==> config.mk <==
export PLATFORM = asap7
export DESIGN_NAME = fwd_hazard_unit
export DESIGN_NICKNAME = d
export VERILOG_FILES = /design/src/rtl/fwd_hazard_unit.sv
export SDC_FILE = /design/constraint.sdc
export NUM_CORES = 1
export LEC_CHECK = 0
export BUFFER_PORTS_ARGS = -buffer_cell BUFx4_ASAP7_75t_R
export CAP_MARGIN = 0
export CELL_PAD_IN_SITES_DETAIL_PLACEMENT = 0
export CELL_PAD_IN_SITES_GLOBAL_PLACEMENT = 1
export CORE_MARGIN = 1
export CORE_UTILIZATION = 38
export CORNER = TC
export CTS_CLUSTER_DIAMETER = 5
export DETAILED_ROUTE_END_ITERATION = 8
export PLACE_DENSITY = 0.78
export REMOVE_ABC_BUFFERS = 1
export SYNTH_ARGS = -nofsm -noshare
export SYNTH_HDL_FRONTEND = slang
export SYNTH_SLANG_ARGS = --single-unit
export TNS_END_PERCENT = 10
==> constraint.sdc <==
# times in ps, capacitances in fF
create_clock -name clk -period 320 [get_ports clk]
set_clock_uncertainty 5 [all_clocks]
set_input_delay 64 -clock clk [delete_from_list [all_inputs] [get_ports clk]]
set_output_delay 64 -clock clk [all_outputs]
set_load 2 [all_outputs]
==> src/rtl/fwd_hazard_unit.sv <==
// Forwarding select and hazard stall generation for a 5-stage RISC-V pipeline.
// Tracks EX/MEM destinations internally; fwd selects are registered as the consumer enters EX.
module fwd_hazard_unit #(
    parameter int unsigned INST_LENGTH     = 32,
    parameter int unsigned REG_ADDR_LENGTH = 5,
    parameter int unsigned OPCODE_LENGTH   = 7,
    parameter bit          FWD_EN          = 1'b1,
    parameter bit          LOAD_FWD_MEM    = 1'b1,
    parameter int unsigned CNT_WIDTH       = 16
) (
    input  logic                   clk,
    input  logic                   rst_n,
    input  logic [INST_LENGTH-1:0] id_inst,
    input  logic                   id_valid,
    input  logic                   hold,
    input  logic                   flush,
    output logic                   stall,
    output logic [1:0]             fwd1,
    output logic [1:0]             fwd2,
    output logic                   ex_valid,
    output logic [CNT_WIDTH-1:0]   stall_cnt
);

    localparam int unsigned RD_LSB  = OPCODE_LENGTH;
    localparam int unsigned RS1_LSB = OPCODE_LENGTH + REG_ADDR_LENGTH + 3;
    localparam int unsigned RS2_LSB = RS1_LSB + REG_ADDR_LENGTH;
    localparam int unsigned TOP_LSB = RS2_LSB + REG_ADDR_LENGTH;

    localparam logic [OPCODE_LENGTH-1:0] OPC_LOAD   = OPCODE_LENGTH'(7'b0000011);
    localparam logic [OPCODE_LENGTH-1:0] OPC_STORE  = OPCODE_LENGTH'(7'b0100011);
    localparam logic [OPCODE_LENGTH-1:0] OPC_BRANCH = OPCODE_LENGTH'(7'b1100011);
    localparam logic [OPCODE_LENGTH-1:0] OPC_OP     = OPCODE_LENGTH'(7'b0110011);
    localparam logic [OPCODE_LENGTH-1:0] OPC_LUI    = OPCODE_LENGTH'(7'b0110111);
    localparam logic [OPCODE_LENGTH-1:0] OPC_AUIPC  = OPCODE_LENGTH'(7'b0010111);
    localparam logic [OPCODE_LENGTH-1:0] OPC_JAL    = OPCODE_LENGTH'(7'b1101111);

    localparam logic [1:0] SEL_RF      = 2'b00;
    localparam logic [1:0] SEL_MEM_ALU = 2'b01;
    localparam logic [1:0] SEL_MEM_LD  = 2'b10;
    localparam logic [1:0] SEL_WB      = 2'b11;

    // ID decode
    logic [OPCODE_LENGTH-1:0]   id_opcode;
    logic [REG_ADDR_LENGTH-1:0] id_rd;
    logic [REG_ADDR_LENGTH-1:0] id_rs1;
    logic [REG_ADDR_LENGTH-1:0] id_rs2;
    logic                       id_writes_rd;
    logic                       id_is_load;
    logic                       id_uses_rs1;
    logic                       id_uses_rs2;

    assign id_opcode = id_inst[OPCODE_LENGTH-1:0];
    assign id_rd     = id_inst[RD_LSB  +: REG_ADDR_LENGTH];
    assign id_rs1    = id_inst[RS1_LSB +: REG_ADDR_LENGTH];
    assign id_rs2    = id_inst[RS2_LSB +: REG_ADDR_LENGTH];

    assign id_writes_rd = (id_opcode != OPC_BRANCH) && (id_opcode != OPC_STORE) &&
                          (id_rd != '0);
    assign id_is_load   = (id_opcode == OPC_LOAD);
    assign id_uses_rs1  = (id_opcode != OPC_LUI) && (id_opcode != OPC_AUIPC) &&
                          (id_opcode != OPC_JAL);
    assign id_uses_rs2  = (id_opcode == OPC_OP) || (id_opcode == OPC_STORE) ||
                          (id_opcode == OPC_BRANCH);

    // funct3 and funct7/immediate bits play no part in hazard detection
    logic unused_inst_bits;
    assign unused_inst_bits = ^{id_inst[RS1_LSB-1:RD_LSB+REG_ADDR_LENGTH],
                                id_inst[INST_LENGTH-1:TOP_LSB]};

    // Tracker entries
    logic                       ex_v_q;
    logic [REG_ADDR_LENGTH-1:0] ex_rd_q;
    logic                       ex_wr_q;
    logic                       ex_ld_q;
    logic                       mem_v_q;
    logic [REG_ADDR_LENGTH-1:0] mem_rd_q;
    logic                       mem_wr_q;

    logic m_ex1, m_ex2, m_mem1, m_mem2;

    assign m_ex1  = ex_v_q  && ex_wr_q  && (ex_rd_q  == id_rs1) && id_uses_rs1;
    assign m_ex2  = ex_v_q  && ex_wr_q  && (ex_rd_q  == id_rs2) && id_uses_rs2;
    assign m_mem1 = mem_v_q && mem_wr_q && (mem_rd_q == id_rs1) && id_uses_rs1;
    assign m_mem2 = mem_v_q && mem_wr_q && (mem_rd_q == id_rs2) && id_uses_rs2;

    logic hazard;
    logic enter;

    always_comb begin
        hazard = 1'b0;
        if (!FWD_EN) begin
            hazard = m_ex1 || m_ex2 || m_mem1 || m_mem2;
        end else if (!LOAD_FWD_MEM) begin
            hazard = ex_ld_q && (m_ex1 || m_ex2);
        end
    end

    // flush outranks any hazard: the ID instruction is discarded, not delayed
    assign stall = id_valid && !flush && hazard;
    assign enter = id_valid && !flush && !hazard;

    // The EX producer will sit in MEM when the consumer reaches EX, hence the shift by one stage
    function automatic logic [1:0] fwd_sel(input logic m_ex, input logic m_mem,
                                           input logic ex_is_load);
        logic [1:0] sel;
        sel = SEL_RF;
        if (FWD_EN) begin
            if (m_ex) begin
                sel = ex_is_load ? SEL_MEM_LD : SEL_MEM_ALU;
            end else if (m_mem) begin
                sel = SEL_WB;
            end
        end
        return sel;
    endfunction

    logic [1:0] fwd1_d;
    logic [1:0] fwd2_d;

    always_comb begin
        fwd1_d = SEL_RF;
        fwd2_d = SEL_RF;
        if (enter) begin
            fwd1_d = fwd_sel(m_ex1, m_mem1, ex_ld_q);
            fwd2_d = fwd_sel(m_ex2, m_mem2, ex_ld_q);
        end
    end

    always_ff @(posedge clk or negedge rst_n) begin
        if (!rst_n) begin
            ex_v_q    <= 1'b0;
            ex_rd_q   <= '0;
            ex_wr_q   <= 1'b0;
            ex_ld_q   <= 1'b0;
            mem_v_q   <= 1'b0;
            mem_rd_q  <= '0;
            mem_wr_q  <= 1'b0;
            fwd1      <= SEL_RF;
            fwd2      <= SEL_RF;
            stall_cnt <= '0;
        end else if (!hold) begin
            mem_v_q  <= ex_v_q;
            mem_rd_q <= ex_rd_q;
            mem_wr_q <= ex_wr_q;
            ex_v_q   <= enter;
            ex_rd_q  <= id_rd;
            ex_wr_q  <= id_writes_rd;
            ex_ld_q  <= id_is_load;
            fwd1     <= fwd1_d;
            fwd2     <= fwd2_d;
            if (stall && (stall_cnt != '1)) begin
                stall_cnt <= stall_cnt + CNT_WIDTH'(1);
            end
        end
    end

    assign ex_valid = ex_v_q;

endmodule
==> results of run 1 <==
-- kinds of logic (layout without fill, tap and decap cells) --
family | after synthesis | count (layout) | synth area share [%]
buffers and inverters | 36 | 52 | 11.1
AO/OA/AOI/OAI | 17 | 17 | 8.49
flip-flops | 19 | 19 | 36.8
XOR/XNOR | 20 | 20 | 16.9
other | 2 | 36 | 0.447
AND/OR/NAND/NOR | 48 | 48 | 26.2
-- layer usage --
layer	track usage [%]	routed length (microns)
M2	10.3	119
M3	11.0	172
M4	1.63	26
M5	3.10	31
M6	0	0
M7	0	0
-- synth_stat cells (all sizes together) (4+ instances only) --
cell type and number:
AND2 7, AND3 4, AO21 7, BUF 20, DFFASRHQN 19, INV 16, NAND2 10, NOR3 4
OA21 8, OR3 7, OR4 8, XNOR2 15, XOR2 5
-- stage by stage --
stage	utilization, %	total power (uW)	setup WS, ps
5_1_grt	49.2	153	23.9
6_report	49.2	148	28.6
2_1_floorplan	-	98.1	41.4
4_1_cts	49.2	150	27.1
3_5_place_dp	48.7	116	18.6
3_3_place_gp	48.7	115	20.8
-- layout make-up --
class                           count  share of cell area [%]
Clock buffer                        4                    1.18
Inverter                           16                    2.84
Multi-Input combinational cell     85                    41.0
Sequential cell                    19                    29.2
Tap cell                           52                    6.15
Tie cell                           36                    6.39
Timing Repair Buffer               32                    13.2
-- state kept, by name, indices dropped and copies added (netlist names) --
signal and flops:
ex_ld_q 1, ex_rd_q 5, ex_valid 1, ex_wr_q 1
fwd1 2, fwd2 2, mem_rd_q 5, mem_v_q 1
mem_wr_q 1
-- where the power goes --
group	switching, uW	total (uW)	internal [uW]
Combinational	21.6	50.0	28.4
Clock	21.0	33.8	12.8
Sequential	6.68	64.2	57.5
-- cells in the final DEF (no fill, tap or decap), drive strengths merged --
cell type,Yosys,final
NOR3,4,4
AO21,7,7
XOR2,5,5
TIEHI,1,19
AND3,4,4
DFFASRHQN,19,19
OR5,2,2
XNOR2,15,15
NAND2,10,10
AND2,7,7
NAND3,2,2
AND4,3,3
OR4,8,8
BUF,20,36
OA21,8,8
TIELO,1,17
OAI21,2,2
INV,16,16
OR2,1,1
OR3,7,7
-- critical path, delay by kind of cell, from the launching register on --
| family | cells | cell delay (ps) |
|---|---|---|
| AND/OR/NAND/NOR | 4 | 157 |
| flip-flops | 1 | 81 |
| XOR/XNOR | 1 | 29 |
-- final timing paths --
check / end / slack (ps) / cells past startpoint / startpoint
worst max-delay path: fwd1[0] / 29 / 5 / mem_rd_q[2]
max in group asynchronous: mem_wr_q / 277 / 1 / rst_n
worst min register to register: ex_valid / 55 / 1 / ex_valid
worst min-delay path: fwd1[0] / 13 / 1 / rst_n
worst max register to register: fwd1[0] / 29 / 5 / mem_rd_q[2]
min in group clk: ex_rd_q[2] / 37 / 2 / id_inst[9]
==> metrics.txt, run 1 <==
Req. time, crit path=342 ps; Antenna diodes=0; crit end category=flop; row cnt=26; Slew headroom=80.0%; Hold WS=12.5 ps; # Max-Cap Violations=0; flip-flop and latch area=7.20 sq um; worst-margin pin slew=63.9 ps; largest net degree at the start of global routing=20; status=completed; TNS Setup=0 ps; core area=50.0 sq um; Worst-Skew Late Latency=roughly 45 ps; die area=84.2 sq um; # nets final=230; placed cell count=240; Hold Fails Final Rpt=0; library cells used by synthesis=23; crit-path max cell delay=between 80 and 90 ps; worst-path cell chain=XNOR2x1 -> OR4x1 -> OR4x1 -> OR4x2 -> NAND3x2; clock-pin slew on the worst setup and hold paths=32 ps; Initial Util=around two fifths; RSZ-0062 raised after global routing=no; Seq cells post-synth=19; # IOs=between 50 and 60; Final Cycle Share=91.1%; root buf cell=BUFx2; CP Max Fanout=3; endpoints failing setup=0; fillers=281; Crit-path slowest cell=DFFASRHQNx1; GRT Util Overall=~5.3%; footprint of the multi-input gates=10.1 sq um; Port Buffers=31; DIE WIDTH=9.18 microns; per-cell routed wire length=between 1 and 1.5 microns; Via Count=around 1300; vias per cell=5.26; gr ovfl total=0; Non-Filler Instances=244; worst path arrival time=313 ps; async set-reset flop share out of synthesis=100%; post-detail-place hpwl=306 microns; # Post-CTS Setup Buffers=0; Resize count post-CTS=0; Syn Std Cell Area=19.6 sq um; Max Freq=3430 MHz; final wirelength=~350 microns; vias in the first global route=roughly 1300; top cells by area, synth=DFFASRHQNx1 37%, BUFx2 7.1%, XNOR2x2 6.6%, XNOR2x1 6.3%, NAND2x1 4.5%; Area after DPL=24.3 sq um; post-route cell area=about 25 sq um; CP Class=reg2reg; clk buf depth=2; first-pass GRT wire length=approximately 580 microns; total CTS buffers=3; area leader, netlist=DFFASRHQNx1; Post-Syn Area per Cell=between 0.1 and 0.15 sq um; die height=9.18 microns; maximum VDD drop=0.00174 V; drt drc=0; worst min path class=in2async; number of routed nets with antenna violations=0; static leakage=0.0166 uW; max-slew violations=0; startpoint types=flop; Worst path most repeated cell=OR4x1; CTS Hold Bufs=0; layout cell share with drive strength beyond 1=35.4%; min Tclk post-route=291 ps; TritonCTS clock tree=done; initial drt markers=12; Synth Warn #=1; Synth Flop Type=DFFASRHQNx1; Area Overhead vs Synth=25.9%; clock sinks=19; RePlAce Congestion=about 0.50; post-synthesis sequential area ratio=a little under two fifths; post-synth top area share=36.8%; drt pass-1 iters=2; synthesized instance count=142; Pwr Density=approximately 6000 mW/mm^2; H-tree depth=1
Power figures use the tool's default switching activity.
==> run 2, diff against run 1 <==
--- a/config.mk
+++ b/config.mk
@@ -5,12 +5,13 @@
 export SDC_FILE = /design/constraint.sdc
 export NUM_CORES = 1
 export LEC_CHECK = 0
+export ABC_AREA = 1
 export BUFFER_PORTS_ARGS = -buffer_cell BUFx4_ASAP7_75t_R
 export CAP_MARGIN = 0
 export CELL_PAD_IN_SITES_DETAIL_PLACEMENT = 0
 export CELL_PAD_IN_SITES_GLOBAL_PLACEMENT = 1
 export CORE_MARGIN = 1
-export CORE_UTILIZATION = 38
+export CORE_UTILIZATION = 39
 export CORNER = TC
 export CTS_CLUSTER_DIAMETER = 5
 export DETAILED_ROUTE_END_ITERATION = 8
==> run 2 against run 1 <==
Compared with the run above: synthesized cell count is 11% higher; clock-buffer cell count stayed put; worst setup slack better by 53 ps; combinational power is 14% higher; global-route usage is 0.25 points lower; area after synthesis is 9.8% higher; non-clock buffer count stayed put; via count is 4.6% higher; clock power hardly changed; critical path depth is 2 higher; highest routed layer unchanged.
==> metrics.txt, run 2 <==
Initial Util=40.1% (+1.0 points); root buf cell=BUFx2; clock sinks=19 (unchanged); most frequent cells in the layout=31 x BUFx4, 19 x DFFASRHQNx1, 19 x TIEHIx1; number of routed nets with antenna violations=0 (unchanged); post-synthesis sequential area ratio=33.5% (-3.3 points); vias in the first global route=1372 (+4.0%); CP Class=reg2reg; die area=88.8 sq um (+5.5%); Via Count=1342 (+4.6%); Post-synth top cells=20 x BUFx2, 19 x DFFASRHQNx1, 17 x NOR2x1, 13 x INVx1, 10 x XOR2x2; most common cell in the netlist=BUFx2; clk buf depth=2 (unchanged); cell-internal power=98.4 uW (-0.27%); H-tree depth=1 (unchanged); Final Cycle Share=74.6% (-17 points); final wirelength=345 microns (-1.4%); post-synth top area share=33.5% (-3.3 points); TritonCTS clock tree=done; startpoint types=flop; largest net degree at the start of global routing=21 (+5.0%); RePlAce Congestion=0.506 (+1.2%); worst path arrival time=264 ps (-50 ps); # Post-CTS Setup Buffers=0 (unchanged); status=completed; max-slew violations=0 (unchanged); commonest non-fill, non-tap cell in the layout=BUFx4; placed cell count=258 (+7.5%); gr ovfl total=0 (unchanged); Seq pwr share=41.3% (-2.1 points); # Max-Cap Violations=0 (unchanged); Resize count post-CTS=0 (unchanged); worst-margin pin slew=59.0 ps (-4.91 ps); per-cell routed wire length=1.32 microns (-8.2%); CP Max Fanout=4 (+1); DIE WIDTH=9.42 microns (+2.7%); Port Buffers=31 (unchanged); worst min path class=in2async; NetSw=56.3 uW (+14%); library cells used by synthesis=27 (+17%); synthesized instance count=158 (+11%); Slew headroom=81.6% (+1.5 points); Pwr Density=5800 mW/mm^2 (-3.5%); top cells by area, synth=DFFASRHQNx1 34%, XOR2x2 7.5%, NOR2x1 6.9%, BUFx2 6.8%, NAND2x2 4.7%; # IOs=59 (unchanged); Non-Filler Instances=262 (+7.4%); Area Overhead vs Synth=24.2%; Gate power share=36.7% (+2.9 points); Worst-Skew Late Latency=46 ps (about the same); vias per cell=5.12 (-2.6%); initial drt markers=11 (-1); clock-pin slew on the worst setup and hold paths=33 ps (about the same); Syn Std Cell Area=21.5 sq um (+9.8%); area leader, netlist=DFFASRHQNx1; static leakage=0.0178 uW (+7.1%); largest registers=ex_rd_q: 5 flops, mem_rd_q: 5 flops; switching share of power=36.4% (+3.1 points); die height=9.42 microns (+2.7%); Antenna diodes=0 (unchanged); RSZ-0062 raised after global routing=no; min Tclk post-route=239 ps (-52.9 ps); crit end category=flop; # nets final=246 (+7.0%); GRT Util Overall=5.09% (-0.25 points); Synth Flop Type=DFFASRHQNx1; first-pass GRT wire length=570 microns (-2.4%); total CTS buffers=3 (unchanged); core area=53.5 sq um (+7.0%); post-detail-place hpwl=293 microns (-4.2%); async set-reset flop share out of synthesis=100% (unchanged); Post-Syn Area per Cell=0.136 sq um (-1.3%); maximum VDD drop=0.00180 V (+3.5%); row cnt=27 (+3.8%); Max Freq=4190 MHz (+22%); CTS Hold Bufs=0 (unchanged); drt pass-1 iters=2 (unchanged); Seq cells post-synth=19 (unchanged); clock power share=22.0% (-0.8 points); Req. time, crit path=345 ps (+3 ps); endpoints failing setup=0 (unchanged); layout cell share with drive strength beyond 1=35.6% (+0.16 points); Synth Warn #=1 (unchanged); TNS Setup=0 ps (unchanged); Hold Fails Final Rpt=0 (unchanged); drt drc=0 (unchanged)
==> run 2: area by class of cell <==
type,count,area (sq um)
tie,36,1.57
timing repair buffer,32,3.31
multi-input combinational,101,12.0
tap,54,1.57
inverter,16,0.758
clock buffer,4,0.292
fill,293,26.8
sequential,19,7.20
==> run 2: worst max-delay path, cell delays in order, from the launching register on <==
cell	delay (ps)
DFFASRHQNx1	83
XNOR2x1	33
NOR3x1	25
NAND2x2	22
INVx2	13
NOR2x2	14
OAI21x1	14
NAND2x2	13
==> run 2: path summary, 6_finish.rpt <==
kind	start	end	slack, ps	depth (start not counted)
worst max-delay path	ex_rd_q[3]	fwd2[1]	81	7
max in group asynchronous	rst_n	mem_rd_q[4]	278	1
worst max register to register	ex_rd_q[3]	fwd2[1]	81	7
worst min-delay path	rst_n	fwd1[1]	12	1
min in group clk	id_inst[10]	ex_rd_q[3]	36	2
worst min register to register	ex_wr_q	ex_wr_q	58	1
==> run 2: per-stage QoR <==
| stage | worst slack, ps | hold WS, ps | total power (uW) | utilization [%] | instance area (sq um) |
|---|---|---|---|---|---|
| final | 81.4 | 12.3 | 155 | 49.9 | 26.7 |
| after global routing | 69.5 | 11.7 | 160 | 49.9 | 26.7 |
| after CTS | 78.0 | 13.2 | 156 | 49.9 | 26.7 |
| after detailed placement | 81.4 | 60.0 | 123 | 49.3 | 26.4 |
| after global placement | 82.1 | 59.9 | 122 | 49.3 | 26.4 |
| after floorplan | 55.3 | 37.8 | 105 | - | 21.5 |
==> run 2: per-layer routing <==
metal  part of all wire, %  vias to the layer above  track usage, %  wire length, microns
M6                       0                        0               0                     0
M4                      11                       27            2.84                    37
M5                     6.4                        0            2.24                    22
M7                       0                        -               0                     0
M3                      48                       72            10.1                   166
M1                       -                      534               -                     -
M2                      34                      709            9.77                   118
==> run 2: kinds of logic after synthesis <==
family	synth area share, %
DFF	33.5
and+or+nand+nor	29.5
buffers and inverters	10.3
other	0.407
xor gates and xnor gates	13.8
AOI/OAI and AO/OA	12.5
==> run 2: power by group through the flow <==
stage	sequential [uW]	clock, uW	combinational (uW)
floorplan	65.0	0	40.3
global placement	65.7	0	56.8
detailed placement	65.8	0	56.9
CTS	64.1	34.9	57.1
global route	64.4	36.6	59.5
finish	64.0	34.0	56.8
==> run 3, diff against run 2 <==
==> constraint.sdc (replaced) <==
# times in ps, capacitances in fF
create_clock -name clk -period 226 [get_ports clk]
set_clock_uncertainty 5 [all_clocks]
set_input_delay 45.2 -clock clk [delete_from_list [all_inputs] [get_ports clk]]
set_output_delay 45.2 -clock clk [all_outputs]
set_load 2 [all_outputs]
==> run 3 against run 2 <==
Compared with the run above: hold slack worse by 5.4 ps; sequential power is 38% higher; flip-flop and latch count stayed put; fmax is 6.4% higher; worst setup slack worse by 80 ps; critical endpoint is now fwd2[0]; global-route usage is 0.32 points higher; clock-buffer cell count stayed put; critical path depth stayed put; sequential share of layout area is 0.94 points lower; total power is 56% higher.
==> metrics.txt, run 3 (synthesis gave the netlist of run 2 again) <==
CP Max Fanout=3 (-1); crit-path max cell delay=80 ps (-3 ps); Worst-Skew Late Latency=48 ps (+2 ps); row cnt=27 (unchanged); drt drc=0 (unchanged); Critical Path End=fwd2[0]; GRT Util Overall=5.41% (+0.32 points); worst-path cell chain=XNOR2x1 -> NOR3x1 -> NAND2x2 -> BUFx6f -> NOR3x1 -> OAI21x1 -> NAND2x2; Resize count post-CTS=0 (unchanged); most frequent cells in the layout=31 x BUFx4, 19 x DFFASRHQNx1, 19 x TIEHIx1; Initial Util=40.1% (unchanged); die height=9.42 microns (unchanged); die area=88.8 sq um (unchanged); drt pass-1 iters=3 (+1); largest registers=ex_rd_q: 5 flops, mem_rd_q: 5 flops; DIE WIDTH=9.42 microns (unchanged); min Tclk post-route=224 ps (-14.3 ps); Max Freq=4460 MHz (+6.4%); WP buf/inv=1 (unchanged); Crit-path slowest cell=DFFASRHQNx1; crit end category=flop; Overall Power=241 uW (+56%); M3 Wirelength=179 microns (+7.8%); Req. time, crit path=253 ps (-92 ps); Antenna diodes=0 (unchanged); Pwr Density=8730 mW/mm^2 (+51%); CP Class=reg2reg; Slew headroom=84.1% (+2.5 points); largest net degree at the start of global routing=21 (unchanged); TritonCTS clock tree=done; max-slew violations=0 (unchanged); clock-pin slew on the worst setup and hold paths=36 ps (+3 ps); endpoints failing setup=0 (unchanged); CP startpoint=ex_rd_q[1]; post-detail-place hpwl=308 microns (+5.0%); Area Overhead vs Synth=28.7%; RePlAce Congestion=0.500 (-1.1%); flop2flop setup slack=2 ps (-80 ps); static leakage=0.0193 uW (+8.3%); number of routed nets with antenna violations=0 (unchanged); Crit Reg-Reg Endpoint=fwd2[0]; final wirelength=365 microns (+5.8%); layout cell share with drive strength beyond 1=38.2% (+2.7 points); startpoint types=flop; status=completed; RSZ-0062 raised after global routing=yes; per-cell routed wire length=1.35 microns (+2.3%); vias in the first global route=1413 (+3.0%); root buf cell=BUFx2; Port Buffers=31 (unchanged); vias per cell=5.08 (-0.87%); worst min path class=in2async; # Max-Cap Violations=0 (unchanged); M4 wire len=33 microns (-11%); TNS Setup=0 ps (unchanged); Hold Fails Final Rpt=0 (unchanged); gr ovfl total=0 (unchanged); cell count along the critical path=7 (unchanged); Via Count=1376 (+2.5%); commonest non-fill, non-tap cell in the layout=BUFx4; core area=53.5 sq um (unchanged); maximum VDD drop=0.00212 V (+18%); CP top delay family=flip-flops; total CTS buffers=3 (unchanged); # IOs=59 (unchanged); clock sinks=19 (unchanged); Final Cycle Share=99.2% (+25 points); # nets final=255 (+3.7%); WL M2=128 microns (+8.5%); r2r startpoint=ex_rd_q[1]; fin worst setup slack=1.73 ps (-79.7 ps); first-pass GRT wire length=591 microns (+3.7%); initial drt markers=11 (unchanged); Reg2Reg Depth=7 (unchanged); clk buf depth=2 (unchanged); H-tree depth=1 (unchanged); DP Worst Slack=1.44 ps (-80.0 ps); worst path arrival time=252 ps (-12 ps); worst-margin pin slew=51.0 ps (-8.00 ps)
==> run 3: cell count changes in the layout (fill, tap and decap cells not counted) <==
cell and change:
BUFx3 +7, BUFx10 +1, BUFx6f +1
==> run 3: worst min-delay path by stage <==
stage | startpoint | endpoint | slack [ps]
final | rst_n | fwd2[0] | 7
after global routing | rst_n | fwd1[0] | 8
after CTS | rst_n | fwd2[0] | 8
after detailed placement | rst_n | fwd1[0] | 50
after global placement | rst_n | fwd1[0] | 50
after floorplan | rst_n | ex_ld_q | 19
==> run 3: report_power, final <==
part / total (uW) / leakage, uW / internal [uW] / switching (uW)
clock: 65.7 / 0.000512 / 32.2 / 33.5
combinational: 87.1 / 0.0156 / 44.5 / 42.6
sequential: 88.6 / 0.00317 / 80.6 / 8.03
==> run 3: final cells by class <==
class / instances / area (sq um)
fill: 302 / 25.9
multi-input combinational: 101 / 12.0
sequential: 19 / 7.20
timing repair buffer: 41 / 4.14
tap: 54 / 1.57
tie: 36 / 1.57
inverter: 16 / 0.758
clock buffer: 4 / 0.423
==> run 3: what timing repair did <==
item                       in CTS  in global routing
hold endpoints to repair       19                  0
pin swaps                       2                  6
hold buffers                    1                  0
cloned                          0                  0
setup buffers                   1                  0
setup endpoints to repair       2                  4
==> run 3: layer usage <==
layer  share of wire (%)  up-vias  GRT usage (%)
M1                     -      553              -
M2                    35      735           10.6
M3                    49       59           10.7
M4                   9.0       29           2.42
M5                   6.3        0           2.82
M6                     0        0              0
M7                     0        -              0
==> run 3: per-stage QoR <==
step | util, % | cell area [sq um] | instances | hold slack (ps)
2_1_floorplan | - | 21.5 | 172 | 19.0
3_3_place_gp | 50.5 | 27.0 | 265 | 50.1
3_5_place_dp | 50.5 | 27.0 | 265 | 50.3
4_1_cts | 51.7 | 27.7 | 271 | 7.80
5_1_grt | 51.7 | 27.7 | 271 | 7.72
6_report | 51.7 | 27.7 | 271 | 6.90
